File: config.mk
export PLATFORM = ihp-sg13g2
export DESIGN_NAME = multi_edge_detect
export DESIGN_NICKNAME = d
export VERILOG_FILES = /design/src/rtl/multi_edge_pkg.sv /design/src/rtl/edge_chan.sv /design/src/rtl/multi_edge_detect.sv
export SDC_FILE = /design/constraint.sdc
export NUM_CORES = 1
export LEC_CHECK = 0
export BUFFER_PORTS_ARGS = -buffer_cell sg13g2_buf_1
export CORE_UTILIZATION = 43
export DETAILED_ROUTE_END_ITERATION = 7
export PLACE_DENSITY = 0.68
export SYNTH_ARGS = -nofsm -noshare
export SYNTH_HDL_FRONTEND = slang
export SYNTH_SLANG_ARGS = --single-unit
export TNS_END_PERCENT = 5
File: constraint.sdc
create_clock -name clk -period 0.8 [get_ports clk]
set_clock_uncertainty 0.15 [all_clocks]
set_input_delay 0 -clock clk [delete_from_list [all_inputs] [get_ports clk]]
set_output_delay 0 -clock clk [all_outputs]
set_load 0.05 [all_outputs]
File: src/rtl/multi_edge_pkg.sv
// Shared types and mode encodings for the multi-channel edge detector.
package multi_edge_pkg;

    typedef logic [1:0] edge_mode_t;

    localparam edge_mode_t MODE_OFF  = 2'b00;
    localparam edge_mode_t MODE_RISE = 2'b01;
    localparam edge_mode_t MODE_FALL = 2'b10;
    localparam edge_mode_t MODE_BOTH = 2'b11;

endpackage

File: src/rtl/edge_chan.sv
// One edge-detect channel: synchroniser, persistence filter, registered edge pulses
// and a sticky event flag.
module edge_chan
    import multi_edge_pkg::*;
#(
    parameter int SYNC_STAGES = 2,
    parameter int FILT_LEN    = 4
) (
    input  logic       clk,
    input  logic       rst,
    input  logic       a,
    input  edge_mode_t mode,
    input  logic       clr,
    output logic       level,
    output logic       rise,
    output logic       fall,
    output logic       evt,
    output logic       status
);

    localparam int CW = (FILT_LEN > 1) ? $clog2(FILT_LEN) : 1;
    localparam logic [CW-1:0] CNT_MAX = CW'(FILT_LEN - 1);

    logic [SYNC_STAGES-1:0] sync_q;
    logic [CW-1:0]          cnt_q;
    logic                   s;
    logic                   accept;
    logic                   evt_next;

    assign s      = sync_q[SYNC_STAGES-1];
    assign accept = (s != level) && (cnt_q == CNT_MAX);

    // Mode is taken live at the accept edge; there is no latched copy.
    assign evt_next = accept &&
                      (( s && (mode == MODE_RISE || mode == MODE_BOTH)) ||
                       (!s && (mode == MODE_FALL || mode == MODE_BOTH)));

    always_ff @(posedge clk) begin
        if (rst) begin
            sync_q <= '0;
            cnt_q  <= '0;
            level  <= 1'b0;
            rise   <= 1'b0;
            fall   <= 1'b0;
            evt    <= 1'b0;
            status <= 1'b0;
        end else begin
            sync_q <= {sync_q[SYNC_STAGES-2:0], a};
            if (s == level || accept) begin
                cnt_q <= '0;
            end else begin
                cnt_q <= cnt_q + 1'b1;
            end
            if (accept) begin
                level <= s;
            end
            rise   <= accept & s;
            fall   <= accept & ~s;
            evt    <= evt_next;
            status <= (status & ~clr) | evt_next;
        end
    end

endmodule

File: src/rtl/multi_edge_detect.sv
// Multi-channel filtered edge detector: one edge_chan per input plus a masked
// interrupt over the sticky status flags.
module multi_edge_detect
    import multi_edge_pkg::*;
#(
    parameter int WIDTH       = 8,
    parameter int SYNC_STAGES = 2,
    parameter int FILT_LEN    = 4
) (
    input  logic               clk,
    input  logic               rst,
    input  logic [WIDTH-1:0]   a_i,
    input  logic [2*WIDTH-1:0] mode_i,
    input  logic [WIDTH-1:0]   clr_i,
    input  logic [WIDTH-1:0]   irq_en_i,
    output logic [WIDTH-1:0]   level_o,
    output logic [WIDTH-1:0]   rise_o,
    output logic [WIDTH-1:0]   fall_o,
    output logic [WIDTH-1:0]   evt_o,
    output logic [WIDTH-1:0]   status_o,
    output logic               irq_o
);

    for (genvar c = 0; c < WIDTH; c++) begin : g_chan
        edge_chan #(
            .SYNC_STAGES(SYNC_STAGES),
            .FILT_LEN   (FILT_LEN)
        ) u_chan (
            .clk   (clk),
            .rst   (rst),
            .a     (a_i[c]),
            .mode  (edge_mode_t'(mode_i[2*c +: 2])),
            .clr   (clr_i[c]),
            .level (level_o[c]),
            .rise  (rise_o[c]),
            .fall  (fall_o[c]),
            .evt   (evt_o[c]),
            .status(status_o[c])
        );
    end

    assign irq_o = |(status_o & irq_en_i);

endmodule

==> results_dict.tcl, run 1 <==
set metrics [dict create \
    route.metal4.wl_um 170 \
    numCtsBuffers 17 \
    die_w_um 148 \
    synthFlopType "dfrbpq_1" \
    first_pass_iters 4 \
    required_ps 650 \
    htree_levels 4 \
    layout_setup_ws_ps -244 \
    syn_avg_cell_area_um2 18.5 \
    seq_area_frac_synth_pct 63.8 \
    wl_metal3_um 4080 \
    fin_nets 559 \
    pwr-share-comb_pct 4.8 \
    ir_worst_vdd_uv 11000 \
    p_int_mw 6.70 \
    hpwl_um 7170 \
    p_sw_share_pct 14.1 \
    area_growth_pct 58.6 \
    status "complete, but fails checks" \
    path_buf_inv 1 \
    drt-total-wl_um 11000 \
    end_kind "output pin" \
    slew_viol_final 0 \
    yosys.area_share.simple_pct 20.4 \
    placed_cells 439 \
    root_buffer "buf_4" \
    crit_type "register to output pin" \
    clkSinkCount 72 \
    path_cells "a22oi_1 -> nand4_1 -> buf_4" \
    die_area_um2 22000 \
    syn_inst 299 \
    start_util_pct 44.7 \
    finalSetupViolCount 27 \
    core_um2 12400 \
    grt_usage_pct 7.04 \
    drt-initial-drc-count 131 \
    cp.arrival_ps 890 \
    yosysWarnings 1 \
    clkSlewWorstSetupHoldPaths_ps 30 \
    max_freq_mhz 958 \
    final_cells 523 \
    power_frac_clock_pct 31.7 \
    yosys.area.top_type "dfrbpq_1" \
    synth_compound_area_share_pct 6.30 \
    portBuffers 82 \
    ys_seq_elements 72 \
    period_needed_ps 1040 \
    synth_area_leaders "dfrbpq_1 (64%), nor2b_1 (6.6%), buf_1 (5.3%)" \
    antennaDiodeCount 0 \
    grt_max_degree 17 \
    rows 29 \
    cp_slowest_cell "dfrbpq_2" \
    drc 0 \
    netlist_area_um2 5530 \
    clkLatencyLatePin_ps 330 \
    n_tap_cell 0 \
    p_leak_nw 307 \
    grt_pass1_vias 2580 \
    powerDensity_nw_per_um2 889 \
    worst_slew_pin_slew_ps 187 \
    rsz0062_at_grt "yes" \
    die_h_um 148 \
    violations "hold timing, fanout limit, setup timing" \
    hold_buffers 50 \
    switching_power_mw 1.10 \
    wl_metal2_um 6770 \
    yosys.area.top_type_share_pct 63.8 \
    drive_above_1_share_pct 26.4 \
    wire_per_inst_um 21.1 \
    fanout_violations 1 \
    hold_viol_final 6 \
    synth_comb_area_leader "simple AND/OR/NAND/NOR gates" \
    max_cap_viol_count 0 \
    grt_pass1_wl_um 16900 \
    io_pins 83 \
    critical_path.top_delay_family "flip-flops" \
    viasPerCell 4.64 \
    slew_headroom_pct 92.5 \
    drt.antenna.violating_nets 0 \
    gr-total-overflow 0 \
    cp_slowest_stage_delay_ps 200 \
    period_share_pct 130 \
    synth.distinct_cells 20 \
    holdWs_ps -18.2 \
    seqPwrFrac_pct 63.5 \
    synth_xor_area_share_pct 2.10 \
    crit_fanout 3 \
    routabilityCongestion 0.503 \
    vias 2426 \
    synthMuxAreaShare_pct 0 \
    cts_tree "done" \
    pre_cts_slack_ps -45.1 \
    hold_class "input pin to register" \
    clk_path_buf_depth 2 \
    antenna_found_initial 0 \
    start_kind "register" \
]
cells in the final DEF (no fill, tap or decap), drive strengths merged:
cell         Yosys  routed
dlygate4sd2      0       8
nor2            24      24
buf             45     140
nand3b           8       8
nand2           16      16
dlygate4sd3      0      42
inv              8      16
nand3            8       8
and2             8       8
tiehi            1      72
o21ai            8       8
a21oi           16      16
nand2b          16      16
nand4            1       1
dfrbpq          72      72
xor2             8       8
or2              8       8
a22oi           12      12
nor2b           40      40
power by group through the flow:
stage	registers [mW]	logic, mW	clock network, mW
after global placement	4.98	0.202	0
after global routing	4.95	0.409	2.72
after floorplan	4.98	0.120	0
final	4.95	0.371	2.47
after CTS	4.94	0.357	2.55
after detailed placement	4.98	0.205	0
worst paths after layout:
kind | to | slack, ps | startpoint | cells after the start
hold reg to reg | g_chan[0].u_chan.sync_q[1]$_SDFF_PP0_ | 110 | g_chan[0].u_chan.sync_q[0]$_SDFF_PP0_ | 1
setup / recovery | irq_o | -240 | g_chan[1].u_chan.status$_SDFF_PP0_ | 3
hold / removal | g_chan[5].u_chan.fall$_SDFF_PP0_ | -20 | rst | 5
setup reg to reg | g_chan[5].u_chan.cnt_q[0]$_SDFF_PP0_ | -30 | g_chan[5].u_chan.level$_SDFFE_PP0P_ | 4
state kept, by name, indices dropped and copies added, names as in the netlist:
signal and flops:
g_chan.u_chan.fall 8, g_chan.u_chan.status 8, g_chan.u_chan.cnt_q 16, g_chan.u_chan.evt 8, g_chan.u_chan.sync_q 16, g_chan.u_chan.level 8
g_chan.u_chan.rise 8
tightest hold or removal path: stages:
cell    delay (ps)
buf_1           70
buf_2          100
buf_2           90
or2_1          120
nor2_1          40
through the flow:
stage	total power [mW]	util (%)	area, um^2	setup TNS (ps)
floorplan	5.10	-	6040	-72.6
global placement	5.19	53.1	6570	-45.8
finish	7.80	70.9	8770	-1060
detailed placement	5.19	53.1	6570	-289
global route	8.08	70.9	8770	-3030
CTS	7.85	67.6	8360	-2970
layer usage:
metal	track usage, %	up-vias	part of all wire [%]
Metal1	-	1360	-
Metal2	19.5	1031	61
Metal3	9.83	35	37
Metal4	0	0	1.5
Metal5	0	-	0
cells by family (layout without fill, tap and decap cells):
family                    count (synthesis)  after routing
xor gates and xnor gates                  8              8
DFF                                      72             72
AOI/OAI and AO/OA                        36             36
other                                     1             72
buffers and inverters                    53            206
and+or+nand+nor                         129            129
synth_stat cells (3+ instances only):
library cell   n
and2_1         8
nand3_1        8
or2_1          8
xor2_1         8
a22oi_1       12
buf_1         40
buf_2          3
nor2b_1       40
a21oi_1       16
nor2_1        24
o21ai_1        8
dfrbpq_1      72
nand2_1       16
nand3b_1       8
inv_1          8
nand2b_1      16
timing repair:
item	in CTS	in global routing
setup buffers	4	5
endpoints found under the setup margin	60	91
endpoints found under the hold margin	62	6
resized for setup	122	80
pin swaps	12	17
area by class of cell:
cell class	instances	area [um^2]
inverters	8	43.5
repair buffers	173	2460
multi-input cells	173	1710
tie cells	72	523
fillers	549	3600
flip-flops and latches	72	3590
clock inverters	8	43.5
clock buffers	17	392
No activity file was read; power rests on OpenSTA's default activity.
==> inputs of run 2 (changes only) <==
CTS_BUF_LIST = sg13g2_buf_4   (was unset)
MAX_ROUTING_LAYER = Metal4   (was unset)
==> run 2 against run 1 <==
  * The run ends with fanout limit, setup timing unresolved
  * Core utilization shrank 4.3 points
  * Worst hold slack gained 27 ps
  * Final area shrank 6.0%
  * Maximum frequency grew 0.14%
  * Total power shrank 12%
  * Sequential power is essentially flat
  * Flip-flop and latch count is the same
  * Register-to-register slack is essentially flat
  * Non-clock buffer count shrank 16
  * Via count shrank 3.7%
  * Largest power group unchanged
==> results_dict.tcl, run 2 (synthesis gave the netlist of run 1 again) <==
set metrics [dict create \
    status "complete, but fails checks" \
    violations "fanout limit, setup timing" \
    powerDensity_nw_per_um2 836 \
    vias 2336 \
    r2r-end "g_chan[4].u_chan.status$_SDFF_PP0_" \
    fanout_violations 1 \
    rows 29 \
    htree_levels 4 \
    max_freq_mhz 959 \
    cts_tree "done" \
    grt_max_degree 17 \
    gr-total-overflow 0 \
    viasPerCell 4.61 \
    max_cap_viol_count 0 \
    pre_cts_slack_ps -45.1 \
    drt-total-wl_um 10600 \
    period_share_pct 130 \
    drt-initial-drc-count 102 \
    regToRegSetupSlack_ps -20 \
    drt.antenna.violating_nets 0 \
    n_tap_cell 0 \
    start_util_pct 44.7 \
    die_w_um 148 \
    drive_above_1_share_pct 23.5 \
    wire_per_inst_um 20.9 \
    min_path_cells 5 \
    finalPower_mw 6.89 \
    drc 0 \
    ir_worst_vdd_uv 8400 \
    hold_end "g_chan[2].u_chan.rise$_SDFF_PP0_" \
    routabilityCongestion 0.625 \
    crit_type "register to output pin" \
    grt_pass1_wl_um 16200 \
    start_kind "register" \
    worst_slew_pin_slew_ps 153 \
    die_area_um2 22000 \
    rsz0062_at_grt "yes" \
    first_pass_iters 4 \
    slew_viol_final 0 \
    final_cells 507 \
    hold_viol_final 0 \
    antenna_found_initial 0 \
    hpwl_um 7170 \
    antennaDiodeCount 0 \
    core_um2 12400 \
    final_common_cell "tiehi" \
    slew_headroom_pct 93.9 \
    reg_top3 "g_chan.u_chan.cnt_q x16, g_chan.u_chan.sync_q x16" \
    reg2reg_from "g_chan[4].u_chan.level$_SDFFE_PP0P_" \
    portBuffers 82 \
    clkSlewWorstSetupHoldPaths_ps 40 \
    clkLatencyLatePin_ps 280 \
    placed_cells 439 \
    required_ps 650 \
    root_buffer "buf_4" \
    grt_pass1_vias 2538 \
    r2r_cells 3 \
    numCtsBuffers 17 \
    period_needed_ps 1040 \
    cp.arrival_ps 890 \
    hold_class "input pin to register" \
    grt_usage_pct 9.39 \
    io_pins 83 \
    finalSetupViolCount 30 \
    crit_fanout 3 \
    clk_path_buf_depth 2 \
    fill_cells 586 \
    final_cell_mix "tiehi (72), buf_1 (62), dfrbpq_1 (42)" \
    p_leak_nw 325 \
    fin_nets 543 \
    area_growth_pct 49.1 \
    clkSinkCount 72 \
    die_h_um 148 \
    holdCritStartpoint "rst" \
    layout_setup_ws_ps -243 \
    end_kind "output pin" \
]
run 2: cell types whose count changed in the layout (fill, tap and decap cells not counted), sizes merged:
cell	delta
dlygate4sd3	-3
buf	-7
dlygate4sd2	-6
run 2: layout make-up:
class / count / area (um^2) / share of cell area, %
Clock inverter: 8 / 43.5 / 0.529
Tie cell: 72 / 523 / 6.34
Inverter: 8 / 43.5 / 0.529
Multi-Input combinational cell: 173 / 1680 / 20.4
Timing Repair Buffer: 157 / 2120 / 25.7
Clock buffer: 17 / 247 / 2.99
Sequential cell: 72 / 3580 / 43.5
run 2: timing repair:
item                                   in CTS  in global routing
resized for setup                          90                 70
setup buffers                               2                  0
pin swaps                                  10                 11
hold buffers                               40                  2
endpoints found under the hold margin      48                 16
setup endpoints to repair                  61                 87
run 2: worst max path at each step:
stage                                              startpoint                                 end  depth (start not counted)  slack, ps
final                      g_chan[0].u_chan.status$_SDFF_PP0_                               irq_o                          3       -240
after global routing       g_chan[0].u_chan.status$_SDFF_PP0_                               irq_o                          3       -340
after CTS                  g_chan[2].u_chan.status$_SDFF_PP0_                               irq_o                          3       -230
after detailed placement  g_chan[3].u_chan.level$_SDFFE_PP0P_  g_chan[3].u_chan.status$_SDFF_PP0_                          3        -50
after global placement    g_chan[4].u_chan.level$_SDFFE_PP0P_  g_chan[4].u_chan.status$_SDFF_PP0_                          3        -30
after floorplan            g_chan[3].u_chan.status$_SDFF_PP0_                               irq_o                          2        -70
run 2: power breakdown:
part           internal, mW  switching, mW  total, mW
clock network         0.802          0.806       1.61
registers              4.92         0.0185       4.94
logic                 0.213          0.132      0.344
run 2: critical path: stages (launching register included):
cell      delay, ps
dfrbpq_2        210
a22oi_1         110
nand4_1         140
buf_4           140
run 2: stage by stage:
stage	utilization [%]	hold WS (ps)	setup TNS [ps]	instance area (um^2)
2_1_floorplan	-	-59.9	-72.6	6040
3_3_place_gp	53.1	-2.46	-45.8	6570
3_5_place_dp	53.1	-3.37	-289	6570
4_1_cts	63.4	-3.63	-2210	7840
5_1_grt	66.6	2.99	-3820	8240
6_report	66.6	8.45	-1510	8240
run 2: routing by layer:
metal   global-route usage (%)  wire length (um)
Metal2                    18.1              6300
Metal3                    9.62              4090
Metal4                   0.399               225
Metal5                       -                 0
==> inputs of run 3 (changes only) <==
PLACE_DENSITY = 0.69   (was 0.68)
SYNTH_HIERARCHICAL = 1   (was unset)
TNS_END_PERCENT = unset   (was 5)
==> run 3 against run 2 <==
  * The run ends with hold timing, fanout limit, setup timing unresolved
  * Final cell count grew 3.9%
  * Critical path type unchanged
  * Critical endpoint unchanged
  * Worst hold slack lost 140 ps
  * Wire length shrank 1.7%
  * Combinational power grew 5%
  * Clock power grew 3%
  * Non-clock buffer count grew 30
  * Highest routed layer unchanged
  * Total power grew 1.1%
  * First-iteration DRC count grew 25%
==> results_dict.tcl, run 3 <==
set metrics [dict create \
    cp.arrival_ps 930 \
    hold_class "input pin to register" \
    htree_levels 4 \
    fanout_violations 1 \
    layout_setup_ws_ps -276 \
    numCtsBuffers 17 \
    final_cells 527 \
    die_area_um2 21100 \
    hpwl_um 6970 \
    synth_area_leaders "dfrbpq_1 (68%), nand3b_1 (5.8%), nor2b_1 (4.2%)" \
    drt.antenna.violating_nets 0 \
    drc 0 \
    period_share_pct 135 \
    start_kind "register" \
    status "complete, but fails checks" \
    netlist_area_um2 5220 \
    slew_headroom_pct 93.2 \
    place_area_um2 6640 \
    first_pass_iters 6 \
    grt_pass1_wl_um 16000 \
    root_buffer "buf_4" \
    max_freq_mhz 929 \
    yosysWarnings 11 \
    max_cap_viol_count 0 \
    yosysMostFrequentCell "dfrbpq_1" \
    antenna_found_initial 0 \
    p_leak_nw 267 \
    path_buf_inv 1 \
    die_w_um 145 \
    core_um2 11600 \
    syn_avg_cell_area_um2 21.3 \
    route.metal4.wl_um 128 \
    holdWs_ps -133 \
    area_growth_pct 63.4 \
    drt-initial-drc-count 127 \
    wire_per_inst_um 19.8 \
    grt_usage_pct 9.42 \
    drt-total-wl_um 10400 \
    finalSetupViolCount 34 \
    clkSlewWorstSetupHoldPaths_ps 40 \
    synth_commonest_cells "dfrbpq_1 (72), nand3b_1 (24), nor2_1 (24), nor2b_1 (24)" \
    cts_tree "done" \
    viasPerCell 4.57 \
    cp_slowest_stage_delay_ps 190 \
    design_area_um2 8530 \
    hold_viol_final 20 \
    slew_viol_final 0 \
    final_common_cell "buf_1" \
    critical_path.top_delay_family "flip-flops" \
    rsz0062_at_grt "yes" \
    portBuffers 82 \
    seq_area_frac_synth_pct 67.5 \
    ir_worst_vdd_uv 8810 \
    n_tap_cell 0 \
    wl_metal2_um 6090 \
    worst_slew_pin_slew_ps 171 \
    end_kind "output pin" \
    yosys.area.top_type "dfrbpq_1" \
    ys_seq_elements 72 \
    period_needed_ps 1080 \
    rows 28 \
    routabilityCongestion 0.714 \
    clkSinkCount 72 \
    syn_inst 245 \
    crit_fanout 2 \
    violations "hold timing, fanout limit, setup timing" \
    fin_nets 557 \
    gr-total-overflow 0 \
    placed_cells 428 \
    crit_type "register to output pin" \
    grt_pass1_vias 2500 \
    antennaDiodeCount 0 \
    grt_max_degree 17 \
    start_util_pct 44.9 \
    clk_path_buf_depth 2 \
    reg_top3 "g_chan.u_chan/cnt_q x16, g_chan.u_chan/sync_q x16" \
    powerDensity_nw_per_um2 817 \
    required_ps 650 \
    drive_above_1_share_pct 28.1 \
    synth.distinct_cells 15 \
    vias 2406 \
    die_h_um 145 \
    final_cell_mix "buf_1 (83), tiehi (72), dlygate4sd3_1 (44)" \
    path_cells "a22oi_1 -> nand4_1 -> buf_8" \
    yosys.area.top_type_share_pct 67.5 \
    cp_slowest_cell "dfrbpq_2" \
    synthFlopType "dfrbpq_1" \
    wl_metal3_um 4220 \
    io_pins 83 \
    pre_cts_slack_ps -48.8 \
    clkLatencyLatePin_ps 290 \
]
## run 3: worst paths after layout
path	startpoint	to	slack, ps	cells after the start
worst min-delay path	rst	g_chan[3].u_chan/cnt_q[1]$_SDFF_PP0_	-130	4
worst min register to register	g_chan[7].u_chan/cnt_q[0]$_SDFF_PP0_	g_chan[7].u_chan/cnt_q[0]$_SDFF_PP0_	110	1
worst max-delay path	g_chan[2].u_chan/status$_SDFF_PP0_	irq_o	-280	3
worst max register to register	g_chan[2].u_chan/sync_q[1]$_SDFF_PP0_	g_chan[2].u_chan/cnt_q[0]$_SDFF_PP0_	-10	3
## run 3: layout make-up
type	instances	area [um^2]
clock buffer	17	247
clock inverter	14	76.2
fill	496	3100
multi-input combinational	165	1770
sequential	72	3590
tie	72	523
timing repair buffer	187	2330
## run 3: timing repair
action,CTS,global route
gates resized for setup,88,71
setup endpoints to repair,57,75
pin swaps,4,14
hold buffers,39,6
setup buffers,6,20
hold endpoints to repair,40,53
## run 3: routing by layer
metal	share of wire, %	GRT usage (%)	vias up
Metal1	-	-	1362
Metal2	58	18.1	1023
Metal3	40	9.94	21
Metal4	1.2	0	0
Metal5	0	-	-
## run 3: worst register-to-register path: cells and delay by family (launching register included)
kind,cells,stage delay [ps]
and+or+nand+nor,2,240
DFF,1,210
AOI/OAI and AO/OA,1,90
## run 3: cell families after synthesis
family | count (synthesis) | share of synthesized area (%)
compound gates | 36 | 7.78
xor+xnor | 8 | 2.22
other cells | 8 | 1.11
simple gates | 121 | 21.3
flops | 72 | 67.5
## run 3: report_power, final
part | switching, mW | total [mW] | internal [mW]
sequential | 0.0207 | 4.94 | 4.92
clock | 0.839 | 1.66 | 0.825
combinational | 0.133 | 0.361 | 0.227
## run 3: stage by stage
step                      utilization, %  total power [mW]  TNS, ps
after floorplan                        -              5.08     -259
after global placement              57.0              5.19     -368
after detailed placement            57.0              5.19     -693
after CTS                           68.9              6.99     -754
after global routing                73.3              7.21    -5070
final                               73.3              6.97    -3370
